==> config.mk <==
export PLATFORM = asap7
export DESIGN_NAME = multicycle_control
export DESIGN_NICKNAME = d
export VERILOG_FILES = /design/src/rtl/multicycle_control.sv
export SDC_FILE = /design/constraint.sdc
export NUM_CORES = 1
export LEC_CHECK = 0
export BUFFER_PORTS_ARGS = -buffer_cell BUFx2_ASAP7_75t_R
export CORE_MARGIN = 1
export CORE_UTILIZATION = 58
export CORNER = BC
export DETAILED_ROUTE_END_ITERATION = 7
export PLACE_DENSITY = 0.86
export SETUP_SLACK_MARGIN = 2.0
export SLEW_MARGIN = 5
export SYNTH_ARGS = -nofsm -noshare
export SYNTH_HDL_FRONTEND = slang
export SYNTH_SLANG_ARGS = --single-unit
==> constraint.sdc <==
# times in ps, capacitances in fF
create_clock -name clk -period 371 [get_ports clk]
set_input_delay 55.65 -clock clk [delete_from_list [all_inputs] [get_ports clk]]
set_output_delay 55.65 -clock clk [all_outputs]
set_load 0.5 [all_outputs]
==> src/rtl/multicycle_control.sv <==
`default_nettype none
// ============================================================================
// Module   : multicycle_control
// Brief    : Main control FSM for the multi-cycle RV32I core. Sequences each
//            instruction through fetch/decode/execute/memory/writeback,
//            drives datapath selects and strobes, and raises a sticky trap.
// Revision : 1.0 - initial release
// ============================================================================
module multicycle_control #(
    parameter int MEM_TIMEOUT = 255,
    parameter int CNT_W       = 8
) (
    input  logic       clk,
    input  logic       reset,
    input  logic [6:0] opcode,
    input  logic       branch_taken,
    input  logic       mem_ready,
    output logic [2:0] alu_op,
    output logic [1:0] alu_src_a,
    output logic [1:0] alu_src_b,
    output logic       pc_src,
    output logic [1:0] wb_sel,
    output logic       mem_read,
    output logic       mem_write,
    output logic       ir_write,
    output logic       pc_write,
    output logic       reg_write,
    output logic       instr_done,
    output logic       trap,
    output logic [1:0] trap_cause
);

    localparam logic [3:0] c_FETCH    = 4'd0;
    localparam logic [3:0] c_DECODE   = 4'd1;
    localparam logic [3:0] c_EXEC_R   = 4'd2;
    localparam logic [3:0] c_EXEC_I   = 4'd3;
    localparam logic [3:0] c_LUI      = 4'd4;
    localparam logic [3:0] c_AUIPC    = 4'd5;
    localparam logic [3:0] c_ALU_WB   = 4'd6;
    localparam logic [3:0] c_MEM_ADDR = 4'd7;
    localparam logic [3:0] c_MEM_RD   = 4'd8;
    localparam logic [3:0] c_LOAD_WB  = 4'd9;
    localparam logic [3:0] c_MEM_WR   = 4'd10;
    localparam logic [3:0] c_BRANCH   = 4'd11;
    localparam logic [3:0] c_JAL      = 4'd12;
    localparam logic [3:0] c_JALR     = 4'd13;
    localparam logic [3:0] c_TRAP     = 4'd14;

    localparam logic [6:0] c_OP_R      = 7'b0110011;
    localparam logic [6:0] c_OP_I      = 7'b0010011;
    localparam logic [6:0] c_OP_LOAD   = 7'b0000011;
    localparam logic [6:0] c_OP_STORE  = 7'b0100011;
    localparam logic [6:0] c_OP_BRANCH = 7'b1100011;
    localparam logic [6:0] c_OP_JAL    = 7'b1101111;
    localparam logic [6:0] c_OP_JALR   = 7'b1100111;
    localparam logic [6:0] c_OP_LUI    = 7'b0110111;
    localparam logic [6:0] c_OP_AUIPC  = 7'b0010111;

    localparam logic [CNT_W-1:0] c_TIMEOUT = CNT_W'(MEM_TIMEOUT);

    logic [3:0]       r_state;
    logic [3:0]       w_next;
    logic [CNT_W-1:0] r_cnt;
    logic [CNT_W-1:0] w_cnt_inc;
    logic [1:0]       r_cause;
    logic [1:0]       w_cause;
    logic             w_mem_state;
    logic             w_timeout;

    logic [2:0] w_alu_op;
    logic [1:0] w_src_a;
    logic [1:0] w_src_b;
    logic [1:0] w_wb_sel;
    logic       w_pc_src;
    logic       w_mem_read;
    logic       w_mem_write;
    logic       w_ir_write;
    logic       w_pc_write;
    logic       w_reg_write;
    logic       w_instr_done;

    assign w_mem_state = (r_state == c_FETCH) || (r_state == c_MEM_RD) ||
                         (r_state == c_MEM_WR);
    assign w_cnt_inc   = r_cnt + 1'b1;
    // Fires on the wait cycle whose increment would hit the limit; a ready
    // on that same cycle still completes the access.
    assign w_timeout   = (MEM_TIMEOUT != 0) && w_mem_state && !mem_ready &&
                         (w_cnt_inc == c_TIMEOUT);

    always_comb begin
        w_next       = r_state;
        w_cause      = r_cause;
        w_alu_op     = 3'b000;
        w_src_a      = 2'b00;
        w_src_b      = 2'b00;
        w_wb_sel     = 2'b00;
        w_pc_src     = 1'b0;
        w_mem_read   = 1'b0;
        w_mem_write  = 1'b0;
        w_ir_write   = 1'b0;
        w_pc_write   = 1'b0;
        w_reg_write  = 1'b0;
        w_instr_done = 1'b0;
        case (r_state)
            c_FETCH: begin
                w_mem_read = 1'b1;
                w_src_b    = 2'b01;
                if (mem_ready) begin
                    w_ir_write = 1'b1;
                    w_pc_write = 1'b1;
                    w_next     = c_DECODE;
                end else if (w_timeout) begin
                    w_next  = c_TRAP;
                    w_cause = 2'b10;
                end
            end
            c_DECODE: begin
                w_src_a = 2'b01;
                w_src_b = 2'b10;
                case (opcode)
                    c_OP_R:      w_next = c_EXEC_R;
                    c_OP_I:      w_next = c_EXEC_I;
                    c_OP_LOAD,
                    c_OP_STORE:  w_next = c_MEM_ADDR;
                    c_OP_BRANCH: w_next = c_BRANCH;
                    c_OP_JAL:    w_next = c_JAL;
                    c_OP_JALR:   w_next = c_JALR;
                    c_OP_LUI:    w_next = c_LUI;
                    c_OP_AUIPC:  w_next = c_AUIPC;
                    default: begin
                        w_next  = c_TRAP;
                        w_cause = 2'b01;
                    end
                endcase
            end
            c_EXEC_R: begin
                w_src_a  = 2'b10;
                w_alu_op = 3'b010;
                w_next   = c_ALU_WB;
            end
            c_EXEC_I: begin
                w_src_a  = 2'b10;
                w_src_b  = 2'b10;
                w_alu_op = 3'b011;
                w_next   = c_ALU_WB;
            end
            c_LUI: begin
                w_src_b  = 2'b10;
                w_alu_op = 3'b100;
                w_next   = c_ALU_WB;
            end
            c_AUIPC: begin
                w_src_a  = 2'b01;
                w_src_b  = 2'b10;
                w_alu_op = 3'b101;
                w_next   = c_ALU_WB;
            end
            c_ALU_WB: begin
                w_reg_write  = 1'b1;
                w_instr_done = 1'b1;
                w_next       = c_FETCH;
            end
            c_MEM_ADDR: begin
                w_src_a = 2'b10;
                w_src_b = 2'b10;
                w_next  = (opcode == c_OP_LOAD) ? c_MEM_RD : c_MEM_WR;
            end
            c_MEM_RD: begin
                w_mem_read = 1'b1;
                if (mem_ready) begin
                    w_next = c_LOAD_WB;
                end else if (w_timeout) begin
                    w_next  = c_TRAP;
                    w_cause = 2'b10;
                end
            end
            c_LOAD_WB: begin
                w_reg_write  = 1'b1;
                w_wb_sel     = 2'b01;
                w_instr_done = 1'b1;
                w_next       = c_FETCH;
            end
            c_MEM_WR: begin
                w_mem_write = 1'b1;
                if (mem_ready) begin
                    w_instr_done = 1'b1;
                    w_next       = c_FETCH;
                end else if (w_timeout) begin
                    w_next  = c_TRAP;
                    w_cause = 2'b10;
                end
            end
            c_BRANCH: begin
                w_src_a      = 2'b10;
                w_alu_op     = 3'b001;
                w_pc_src     = 1'b1;
                w_pc_write   = branch_taken;
                w_instr_done = 1'b1;
                w_next       = c_FETCH;
            end
            c_JAL: begin
                w_reg_write  = 1'b1;
                w_wb_sel     = 2'b10;
                w_pc_write   = 1'b1;
                w_pc_src     = 1'b1;
                w_instr_done = 1'b1;
                w_next       = c_FETCH;
            end
            c_JALR: begin
                w_src_a      = 2'b10;
                w_src_b      = 2'b10;
                w_pc_write   = 1'b1;
                w_reg_write  = 1'b1;
                w_wb_sel     = 2'b10;
                w_instr_done = 1'b1;
                w_next       = c_FETCH;
            end
            c_TRAP: begin
                w_next = c_TRAP;
            end
            default: begin
                w_next = c_FETCH;
            end
        endcase
    end

    always_ff @(posedge clk or posedge reset) begin
        if (reset) begin
            r_state <= c_FETCH;
            r_cnt   <= '0;
            r_cause <= 2'b00;
        end else begin
            r_state <= w_next;
            r_cause <= w_cause;
            // Counts only while parked in a memory state; any transition clears it.
            if (w_mem_state && !mem_ready && (w_next == r_state)) begin
                r_cnt <= w_cnt_inc;
            end else begin
                r_cnt <= '0;
            end
        end
    end

    assign alu_op     = w_alu_op;
    assign alu_src_a  = w_src_a;
    assign alu_src_b  = w_src_b;
    assign pc_src     = w_pc_src;
    assign wb_sel     = w_wb_sel;
    // Strobes are masked combinationally so nothing leaks while reset is high.
    assign mem_read   = w_mem_read   & ~reset;
    assign mem_write  = w_mem_write  & ~reset;
    assign ir_write   = w_ir_write   & ~reset;
    assign pc_write   = w_pc_write   & ~reset;
    assign reg_write  = w_reg_write  & ~reset;
    assign instr_done = w_instr_done & ~reset;
    assign trap       = (r_state == c_TRAP);
    assign trap_cause = r_cause;

endmodule
`default_nettype wire

; After elaboration in Yosys (flattened, before gate mapping)
; Cells that the tools add are included.
; W data, S select, Z words.
[op_classes]
n_lt_le_gt_ge = 0
n_addsub = 1
reduce_logical = 21
n_eq_ne = 28
bitwise = 7
multipliers = 0
muxes = 24
div_mod_pow = 0
n_shift = 0
[op_table]
columns = op, n
row1 = $pmux W4 S8, 1
row2 = $eq A4 B4 Y1 const B, 7
row3 = $pmux W4 S7, 1
row4 = $eq A7 B6 Y1 const B, 3
row5 = $eq A7 B7 Y1 const B, 3
row6 = $eq A4 B3 Y1 const B, 4
row7 = $mux W4, 4
row8 = $pmux W2 S2, 4
row9 = $pmux W3 S5, 1
row10 = $eq A7 B5 Y1 const B, 2
row11 = $reduce_or A2 Y1, 5
row12 = $reduce_or A5 Y1, 2
row13 = $reduce_or A9 Y1, 1
row14 = $add A8 B1 Y8 const B, 1
row15 = $eq A4 B2 Y1 const B, 2
row16 = $eq A8 B8 Y1 const B, 1
row17 = $mux W2, 4
row18 = $mux W8, 1
row19 = $reduce_or A4 Y1, 2
row20 = $eq A7 B2 Y1 const B, 1
row21 = $and A1 B1 Y1, 6
row22 = $mux W1, 6
row23 = $reduce_or A6 Y1, 1
row24 = $eq A4 B1 Y1 const B, 1
row25 = other kinds (13), 17
[totals]
register_bits = 14
rom_bits = 0
memories = 0
mem_bits_rw = 0
latchBits = 0

; Depth between registers and ports, before layout
; Gate-level depths: netlist of run 1.
[logic_depth]
ltp_word = 11
mapped_depth = 7
ltp_nobuf = 5

; Worst setup path before layout of run 1
; OpenSTA, ideal clock, no wires.
[synth_timing]
kind = register to register
start = reg r_cnt[2]
end = reg r_cnt[7]
slack_ps = 148.5
arrival_time_ps = 217.5
stages_incl_launch_ff = 7
synth_period_minus_slack_ps = 222.5
path_cell_list = DFFASRHQNx1 OR5x1 OA21x2 OR5x2 OA211x2 BUFx6f AND4x2
[synth_between]
elab_chain_len = 9
[synth_lines]
columns = item, line
row1 = start: declaration, 63  ; logic [CNT_W-1:0] r_cnt;
row2 = start signal: assignment, 237  ; r_cnt <= w_cnt_inc;
row3 = $add A8 B1 Y8 (*), 84  ; assign w_cnt_inc = r_cnt + 1'b1;
row4 = $eq A8 B8 Y1, 88  ; (w_cnt_inc == c_TIMEOUT);
row5 = $logic_and A1 B1 Y1, 87  ; assign w_timeout = (MEM_TIMEOUT != 0) && w_mem_state && !mem_ready &&
row6 = $mux W4, "112, 172, 188"
row7 = "$mux W4, on equally long branches", "108, 170, 185"
row8 = $pmux W4 S7, 104  ; case (r_state)
row9 = $eq A4 B4 Y1, 236  ; if (w_mem_state && !mem_ready && (w_next == r_state)) begin
row10 = $logic_and A1 B1 Y1, 236
row11 = $mux W8 (*), 236
; Every way passes the cells marked *; elsewhere a longest branch is shown, timed or not.
; A chain may end at the register's enable or synchronous reset.

; Worst setup path after layout of run 1
[layout_timing]
start = reg r_state[3]
end = out instr_done
[layout_between]
elab_chain_len = 4
[layout_lines]
columns = item, line
row1 = start: declaration, 61  ; logic [3:0] r_state;
row2 = start signal: assignment, 229  ; r_state <= c_FETCH;
row3 = start signal: assignment, 233  ; r_state <= w_next;
row4 = $eq A4 B4 Y1 or $eq A4 B3 Y1 (tied branches), 104
row5 = $reduce_or A5 Y1 (no line), -
row6 = $pmux W1 S2 (*), 104
row7 = $and A1 B1 Y1 (*), 255  ; assign instr_done = w_instr_done & ~reset;
row8 = end: declaration, 28  ; output logic instr_done,
; Marked as above.

==> summary.txt, run 1 <==
Worst setup path
  • Element type at the critical path end: primary output
  • Worst path required time: 315 ps
  • CP Max Fanout: 13
  • Crit path launch type: flop
  • Reg-to-Reg Start: r_state[1]
  • Crit path kind: reg -> out
  • Worst setup path start: r_state[3]
  • CP arrival: around 220 ps

STA
  • Worst slew pin tran: 104 ps
  • Sum Neg Setup Slack: 0 ps
  • Post-route clock skew: 2.24 ps
  • Tmin final: between 200 and 300 ps
  • Final Max Slew Viols: 0
  • Rel. slew slack: 0.675
  • Unrepaired setup endpoints after global routing: false
  • Setup Viol. Count Final: 0
  • Achievable frequency: 3.57 GHz
  • Hold Vio Cnt, Final: 0
  • Crit share post-route: 0.754

Die
  • Chip width: 7.36 um
  • Die area: 54.2 sq um
  • Core area: 27.1 sq um
  • Starting density of the core: 0.615
  • I/O pins: 30
  • FP Rows: 19
  • DIE HEIGHT: 7.36 um

Outcome
  • Outcome: completed

Routing
  • DRC: 0
  • Antenna Violating Nets Remaining: 0
  • DR pass1 iterations: 2
  • M3 WL post-DR: 150 um
  • Via count: 1,371
  • WL M4: 41 um
  • Via-per-instance ratio: between 6 and 7
  • WL M2: roughly 100 um
  • DR WL/cell: 1.42 um
  • Total Wirelength: a little over 300 um
  • Iter 0 DRT Violations: 55

GRT
  • Global-route wire length before repair: 502 um
  • Total grt overflow: 0
  • GRT Total Usage: 0.0725
  • Vias in the first global route: 1,233
  • Largest net degree at the start of global routing: 20

Placed design
  • # port buffers: 29
  • Placed wire-length estimate: 245 um
  • Post-DP Area: 19.8 sq um
  • Routability cong.: just over 0.5

Flow run
  • Max-cap viol count: 0

Clocking
  • TritonCTS Buffers: 3
  • CTS resizes: 0
  • Clock-pin slew on the worst setup and hold paths: 19 ps
  • Worst skew pair latency: 31 ps
  • Htree depth: 1
  • CTS root buf: BUFx2
  • Post CTS Setup Buffer Count: 0
  • CTS Sinks: 14
  • Post-CTS Hold Fix Bufs: 0
  • Bufs on Longest Clock Path: 2
  • CTS tree: built

Yosys
  • Post-synth top area cell: DFFASRHQNx1
  • YS warnings: 1
  • Cell count after synthesis: approximately 140
  • Post-Syn Area: 16.7 sq um
  • Register area share after synthesis: 0.318
  • Distinct cells, synth: 30
  • Main synth FF type: DFFASRHQNx1
  • Flop and latch count out of synthesis: 14
  • Synth area leaders: DFFASRHQNx1 32%, AND3x1 7.3%, AO21x1 5.8%
  • Post-synth top area share: 0.318
  • Async set-or-reset flop fraction in the synthesized netlist: 1.00
  • Mean Syn Cell Area: 0.121 sq um

Finish
  • Share of layout cells above drive strength 1: 0.409
  • Fillers: around 150
  • Commonest non-fill, non-tap cell in the layout: BUFx2
  • Final Cell Area: 20.2 sq um
  • Diode count: 0
  • Layout Area Growth over Synthesis: 21.1%
  • Most frequent cells in the layout: 32 x BUFx2, 17 x INVx1, 14 x AND3x1, 14 x DFFASRHQNx1, 14 x TIEHIx1
  • Nets: 188
  • Final core occ: 0.745

Min path
  • Hold Path Class: reg -> reg
  • Worst hold start: trap_cause[1]

Pwr
  • Lkg Pwr: 0.0118 uW
  • Worst vdd ir: 4430 uV
  • PwrDens: approximately 4400 mW/mm^2
==> layer usage <==
metal	part of all wire	GRT usage	vias to the layer above
M3	0.49	0.138	86
M5	0.033	0.0214	0
M2	0.34	0.159	723
M1	-	-	547
M4	0.13	0.0370	15
M7	0	0	-
M6	0	0	0
==> cell type report <==
class	instances	area [sq um]	area share
inverters	17	0.744	0.0368
tie cells	14	0.612	0.0303
flip-flops and latches	14	5.31	0.262
clock buffers	4	0.394	0.0195
well taps	38	1.11	0.0548
multi-input cells	98	9.94	0.492
repair buffers	29	2.11	0.105
==> flip-flops by register name, summed over array words and instances, names as in the netlist <==
register    cells
trap_cause      2
r_state         4
r_cnt           8
==> report_power, final <==
| group | internal (uW) | switching [uW] |
|---|---|---|
| logic | 4.53 | 7.33 |
| clock network | 23.0 | 18.4 |
| registers | 36.2 | 0.166 |
==> cells by family (layout without fill, tap and decap cells) <==
logic type	after synthesis	after routing	synth area share
AND/OR/NAND/NOR	61	61	0.349
AO/OA/AOI/OAI	31	31	0.194
buffers and inverters	25	50	0.0838
flip-flops	14	14	0.318
adder cells (fa/ha/maj)	3	3	0.0236
XOR/XNOR	3	3	0.0288
other	1	14	0.00262
==> synthesized netlist by cell type (2+ instances only) <==
cell and instances:
INVx1 17, AND3x1 14, DFFASRHQNx1 14, AO21x1 11
AND2x2 10, OA21x2 8, BUFx2 7, OR3x1 7
NAND2x1 5, AND3x2 4, AND4x2 4, AOI21x1 4
MAJx2 3, NOR2x1 3, OAI21x1 3, OR4x1 3
XOR2x2 3, AND4x1 2, AO32x1 2, OA211x2 2
OR2x2 2, OR5x1 2
==> stage by stage <==
step | total power [uW] | hold WS, ps | setup slack (ps) | instances
after floorplan | 44.6 | 38.2 | 148 | 151
after global placement | 49.1 | 39.4 | 134 | 210
after detailed placement | 49.3 | 39.9 | 130 | 210
after CTS | 89.9 | 39.9 | 93.5 | 214
after global routing | 91.8 | 40.8 | 84.3 | 214
final | 89.5 | 40.0 | 91.2 | 214
==> worst max-delay path, stage by stage, from the launching register on <==
cell	delay (ps)
DFFASRHQNx1	76
INVx1	47
AND3x1	25
OA21x2	16
OA21x2	15
BUFx2	13
==> path summary, 6_finish.rpt <==
| kind | end | slack (ps) | cells past startpoint |
|---|---|---|---|
| max in group asynchronous | r_cnt[3] | 304 | 2 |
| worst min-delay path | trap_cause[1] | 40 | 1 |
| worst min register to register | trap_cause[1] | 40 | 1 |
| min in group asynchronous | r_cnt[1] | 47 | 2 |
| worst max-delay path | instr_done | 91 | 5 |
| worst max register to register | r_cnt[7] | 134 | 5 |
No activity file was read; power rests on OpenSTA's default activity.
==> inputs of run 2 (changes only) <==
--- a/config.mk
+++ b/config.mk
@@ -7,10 +7,10 @@
 export LEC_CHECK = 0
 export BUFFER_PORTS_ARGS = -buffer_cell BUFx2_ASAP7_75t_R
 export CORE_MARGIN = 1
-export CORE_UTILIZATION = 58
+export CORE_UTILIZATION = 54
 export CORNER = BC
 export DETAILED_ROUTE_END_ITERATION = 7
-export PLACE_DENSITY = 0.86
+export PLACE_DENSITY = 0.81
 export SETUP_SLACK_MARGIN = 2.0
 export SLEW_MARGIN = 5
 export SYNTH_ARGS = -nofsm -noshare
==> constraint.sdc (replaced) <==
# times in ps, capacitances in fF
create_clock -name clk -period 280 [get_ports clk]
set_input_delay 42 -clock clk [delete_from_list [all_inputs] [get_ports clk]]
set_output_delay 42 -clock clk [all_outputs]
set_load 0.5 [all_outputs]
==> run 2 against run 1 <==
Power is 33% higher. Via count is 1.0% higher. Critical path type unchanged. Critical path depth is 1 higher. Hold slack worse by 25 ps. Largest power group unchanged. Non-clock buffer count is 3 higher. Flip-flop and latch count stayed put.
==> summary.txt, run 2 (same netlist as run 1, synthesis figures left out) <==
Routing
  • WL M4: 29 um
  • DR pass1 iterations: 2
  • Antenna Violating Nets Remaining: 0
  • DR WL/cell: 1.39 um
  • Iter 0 DRT Violations: 62
  • Via count: approximately 1,400
  • Total Wirelength: a little over 300 um
  • M3 WL post-DR: 147 um
  • DRC: 0
  • WL M2: 118 um
  • Via-per-instance ratio: 6.32

GRT
  • GRT Total Usage: 0.0660
  • Global-route wire length before repair: between 500 and 600 um
  • Largest net degree at the start of global routing: 14
  • Total grt overflow: 0
  • Vias in the first global route: around 1,200

Clocking
  • CTS resizes: 0
  • Post CTS Setup Buffer Count: 0
  • CTS Sinks: 14
  • TritonCTS Buffers: 3
  • Post-CTS Hold Fix Bufs: 0
  • CTS root buf: BUFx2
  • Htree depth: 1
  • Clock-pin slew on the worst setup and hold paths: 18 ps
  • Worst skew pair latency: 31 ps
  • CTS tree: built
  • Bufs on Longest Clock Path: 2

Placed design
  • Placed wire-length estimate: 249 um
  • # port buffers: 29
  • Dpl cells: ~220
  • Routability cong.: 0.497

Finish
  • Final non-filler cell total: 219
  • Reg with most FFs: r_cnt
  • Nets: between 150 and 200
  • Layout Area Growth over Synthesis: 23.1%
  • Diode count: 0
  • Most frequent cells in the layout: 32 x BUFx2, 17 x INVx1, 14 x AND3x1, 14 x DFFASRHQNx1, 14 x TIEHIx1
  • Share of layout cells above drive strength 1: 0.419
  • Fillers: ~170
  • Commonest non-fill, non-tap cell in the layout: BUFx2
  • Max reg flops: 8

Pwr
  • Worst vdd ir: 4790 uV
  • PwrDens: 5780 mW/mm^2
  • Lkg Pwr: 0.0122 uW
  • Comb power frac: 0.136
  • Internal power: 84.7 uW
  • Seq pwr share: 0.405
  • Sw frac: 0.287
  • Clock power frac: 0.459
  • NetSw: 34.1 uW

Die
  • FP Rows: 20
  • DIE HEIGHT: 7.56 um
  • Core area: 29.7 sq um
  • Starting density of the core: 0.561
  • Chip width: 7.56 um
  • I/O pins: 30
  • Die area: 57.2 sq um

STA
  • Final Max Slew Viols: 0
  • Unrepaired setup endpoints after global routing: false
  • Tmin final: 263 ps
  • Setup Viol. Count Final: 0
  • Worst slew pin tran: around 73 ps
  • Achievable frequency: 3.80 GHz
  • Sum Neg Setup Slack: 0 ps
  • Crit share post-route: 0.939
  • Post-route clock skew: 2.34 ps
  • Hold Vio Cnt, Final: 0
  • Rel. slew slack: 0.772

Worst setup path
  • Element type at the critical path end: primary output
  • CP arrival: 221 ps
  • Crit path kind: reg -> out
  • Worst path required time: 238 ps
  • CP Max Fanout: 13
  • Crit path launch type: flop

Flow run
  • Max-cap viol count: 0

Min path
  • Hold Path Class: in -> async

Outcome
  • Outcome: completed
==> run 2: cell count changes in the layout (fill, tap and decap cells not counted), sizes merged <==
cell | before | now
BUF | 33 | 36
==> run 2: worst paths after layout <==
| check | depth (start not counted) | slack, ps | to | startpoint |
|---|---|---|---|---|
| max in group asynchronous | 3 | 221 | r_cnt[5] | reset |
| min in group clk | 2 | 31 | r_state[0] | mem_ready |
| hold reg to reg | 1 | 40 | trap_cause[1] | trap_cause[1] |
| hold / removal | 2 | 15 | r_state[2] | reset |
| setup / recovery | 6 | 17 | instr_done | r_state[2] |
| setup reg to reg | 5 | 48 | r_cnt[7] | r_cnt[2] |
==> run 2: power groups by stage <==
| stage | combinational (uW) | clock (uW) | sequential, uW |
|---|---|---|---|
| after floorplan | 9.47 | 0 | 49.6 |
| after global placement | 15.9 | 0 | 49.6 |
| after detailed placement | 16.1 | 0 | 49.6 |
| after CTS | 16.2 | 55.4 | 48.1 |
| after global routing | 17.0 | 58.5 | 48.0 |
| final | 16.2 | 54.5 | 48.1 |
==> run 2: cell type report <==
cell class,count,area (sq um),share of cell area
Clock buffer,4,0.394,0.0192
Inverter,17,0.744,0.0362
Multi-Input combinational cell,98,9.94,0.484
Sequential cell,14,5.31,0.258
Tap cell,40,1.17,0.0568
Tie cell,14,0.612,0.0298
Timing Repair Buffer,32,2.38,0.116
==> run 2: metal layers <==
layer,vias up,global-route usage,part of all wire
M6,0,0,0
M5,0,0.0233,0.030
M7,-,0,0
M1,553,-,-
M4,16,0.0328,0.095
M3,80,0.117,0.48
M2,736,0.154,0.39
==> run 2: metrics by stage <==
step / instance area [sq um] / hold slack [ps] / worst slack [ps] / power [uW] / utilization
global placement: 20.1 / 39.7 / 55.7 / 65.5 / 0.677
floorplan: 17.3 / 38.2 / 57.5 / 59.0 / -
global route: 20.5 / 13.7 / 8.92 / 124 / 0.691
finish: 20.5 / 14.7 / 17.1 / 119 / 0.691
CTS: 20.5 / 14.1 / 18.6 / 120 / 0.691
detailed placement: 20.1 / 39.8 / 52.9 / 65.7 / 0.677
==> run 2: worst max-delay path, cell delays in order, from the launching register on <==
cell,delay (ps)
DFFASRHQNx1,73
INVx1,30
AND2x2,27
AO21x1,16
AND2x2,14
OA21x2,16
BUFx2,13
==> inputs of run 3 (changes only) <==
--- a/config.mk
+++ b/config.mk
@@ -5,9 +5,10 @@
 export SDC_FILE = /design/constraint.sdc
 export NUM_CORES = 1
 export LEC_CHECK = 0
+export ABC_AREA = 1
 export BUFFER_PORTS_ARGS = -buffer_cell BUFx2_ASAP7_75t_R
 export CORE_MARGIN = 1
-export CORE_UTILIZATION = 54
+export CORE_UTILIZATION = 55
 export CORNER = BC
 export DETAILED_ROUTE_END_ITERATION = 7
 export PLACE_DENSITY = 0.81
==> run 3 against run 2 <==
Sequential power rose by 98%. Non-clock buffer count rose by 1. Clock-buffer cell count did not move. Largest power group is now combinational logic. Worst setup slack improved by 16 ps. Critical path type unchanged. Final area rose by 13%. Register-to-register slack got worse by 9 ps. Highest routed layer unchanged. Wire length rose by 10%. Synthesized area rose by 13%.
==> summary.txt, run 3 <==
GRT
  • Total grt overflow: 0
  • Vias in the first global route: between 1,000 and 1,500
  • GRT Total Usage: 0.0732
  • Largest net degree at the start of global routing: 11
  • Global-route wire length before repair: 578 um

STA
  • Final Max Slew Viols: 0
  • Setup Viol. Count Final: 0
  • Rel. slew slack: 0.779
  • Achievable frequency: between 4 and 5 GHz
  • Hold Vio Cnt, Final: 0
  • Tmin final: 247 ps
  • Worst slew pin tran: 70.8 ps
  • Sum Neg Setup Slack: 0 ps
  • Crit share post-route: 0.883
  • Hold Worst Slack: 24.5 ps
  • Post-route clock skew: 1.72 ps
  • Unrepaired setup endpoints after global routing: false

Placed design
  • Placed wire-length estimate: 297 um
  • Routability cong.: approximately 0.52
  • # port buffers: 29
  • Post-DP Area: about 23 sq um

Yosys
  • Post-synth top area cell: DFFASRHQNx1
  • Main synth FF type: DFFASRHQNx1
  • Register area share after synthesis: 0.281
  • Post-Syn Area: roughly 19 sq um
  • Cell count after synthesis: 151
  • Largest family of logic cells by synthesized area: simple AND/OR/NAND/NOR gates
  • Mean Syn Cell Area: 0.125 sq um
  • Post-synth top area share: 0.281
  • YS warnings: 1
  • Count leader, synth: INVx1
  • Compound-cell area share of the yosys netlist: 0.172
  • Post-synthesis xor/xnor area fraction: 0.0594
  • Simple-gate share of the synthesized area: 0.399
  • Most frequent cells after synthesis: 22 x INVx1, 17 x NAND2x1, 16 x NOR2x1
  • Async set-or-reset flop fraction in the synthesized netlist: 1.00
  • Synth area leaders: DFFASRHQNx1 28%, NAND2x1 7.9%, NOR2x2 7.7%
  • Adder-Cell Fraction of Synth Area: 0
  • Flop and latch count out of synthesis: 14
  • Distinct cells, synth: 27

Finish
  • Commonest non-fill, non-tap cell in the layout: BUFx2
  • Diode count: 0
  • Final Cell Area: 23.1 sq um
  • Nets: approximately 210
  • Reg with most FFs: r_cnt
  • Layout Area Growth over Synthesis: 22.5%
  • Max reg flops: 8
  • Fillers: 184
  • Most frequent cells in the layout: 32 x BUFx2, 22 x INVx1, 17 x NAND2x1
  • Share of layout cells above drive strength 1: 0.377

Clocking
  • Post-CTS Hold Fix Bufs: 0
  • Htree depth: 1
  • Post CTS Setup Buffer Count: 0
  • TritonCTS Buffers: 3
  • CTS tree: built
  • CTS resizes: 0
  • Clock-pin slew on the worst setup and hold paths: approximately 18 ps
  • CTS root buf: BUFx2
  • Bufs on Longest Clock Path: 2
  • CTS Sinks: 14
  • Worst skew pair latency: around 31 ps

Flow run
  • Max-cap viol count: 0

Worst setup path
  • Element type at the critical path end: primary output
  • Crit path kind: reg -> out
  • CP Max Fanout: 5
  • Reg-to-Reg Start: r_state[1]
  • Reg2reg end: r_cnt[2]
  • Reg-to-reg setup timing slack: 39 ps
  • CP arrival: 205 ps
  • Crit path launch type: flop
  • Worst path required time: 238 ps
  • R2R cell count: 10

Pwr
  • Lkg Pwr: approximately 0.013 uW
  • PwrDens: 20,000 mW/mm^2
  • Worst vdd ir: roughly 12,000 uV

Die
  • Die area: roughly 60 sq um
  • I/O pins: 30
  • Core area: 33.1 sq um
  • Starting density of the core: 0.571
  • Chip width: 7.86 um
  • DIE HEIGHT: 7.86 um
  • FP Rows: 21

Routing
  • DR pass1 iterations: 2
  • Via count: 1,367
  • DRC: 0
  • Total Wirelength: 335 um
  • Antenna Violating Nets Remaining: 0
  • DR WL/cell: about 1.4 um
  • Via-per-instance ratio: ~5.7
  • Iter 0 DRT Violations: 26

Outcome
  • Outcome: completed

Min path
  • Hold Path Class: in -> async
## run 3: changes by cell type after synthesis, sizes merged, moves of 6 or more
cell	change
NOR2	+23
OR3	-8
AND4	-6
INV	+8
AND3	-7
OAI21	+7
BUF	-6
NAND2	+13
## run 3: metrics by stage
step	std cells	util	total power [uW]	setup WS (ps)
after global routing	241	0.700	482	27.0
after CTS	241	0.700	466	31.3
after detailed placement	237	0.688	411	44.1
final	241	0.700	463	32.6
after global placement	237	0.688	407	49.5
after floorplan	164	-	357	57.3
## run 3: worst max-delay path by stage
stage | cells after the start | start | slack [ps] | to
after floorplan | 10 | r_state[3] | 57 | r_cnt[0]
after global placement | 10 | r_state[1] | 49 | r_cnt[2]
after detailed placement | 10 | r_state[1] | 44 | r_cnt[7]
after CTS | 6 | r_state[1] | 31 | pc_write
after global routing | 6 | r_state[1] | 27 | pc_write
final | 6 | r_state[1] | 33 | pc_write
## run 3: cell type report
type                       count  area [sq um]  share of cell area
sequential                    14          5.31               0.229
clock buffer                   4         0.394              0.0170
inverter                      25          1.22              0.0529
tie                           14         0.612              0.0265
timing repair buffer          33          2.46               0.106
tap                           42          1.22              0.0529
multi-input combinational    109          11.9               0.515
## run 3: cells by family after synthesis
logic type	count (synthesis)
compound gates	29
other cells	1
buf+inv	27
xor+xnor	7
flops	14
simple gates	73
## run 3: critical path: stages, from the launching register on
cell and delay, ps:
DFFASRHQNx1 67, BUFx3 25, AND2x2 20, AND2x2 16, AND3x1 19, AO21x1 13, BUFx2 13
## run 3: metal layers
metal,wire length (um),GRT usage
M2,125,0.166
M3,167,0.152
M4,30,0.0188
M5,11,0.0209
M6,0,0
M7,0,0
## run 3: where the power goes
| part | switching (uW) | total, uW | internal [uW] |
|---|---|---|---|
| clock network | 24.2 | 54.6 | 30.4 |
| registers | 23.1 | 95.1 | 72.0 |
| logic | 177 | 313 | 136 |
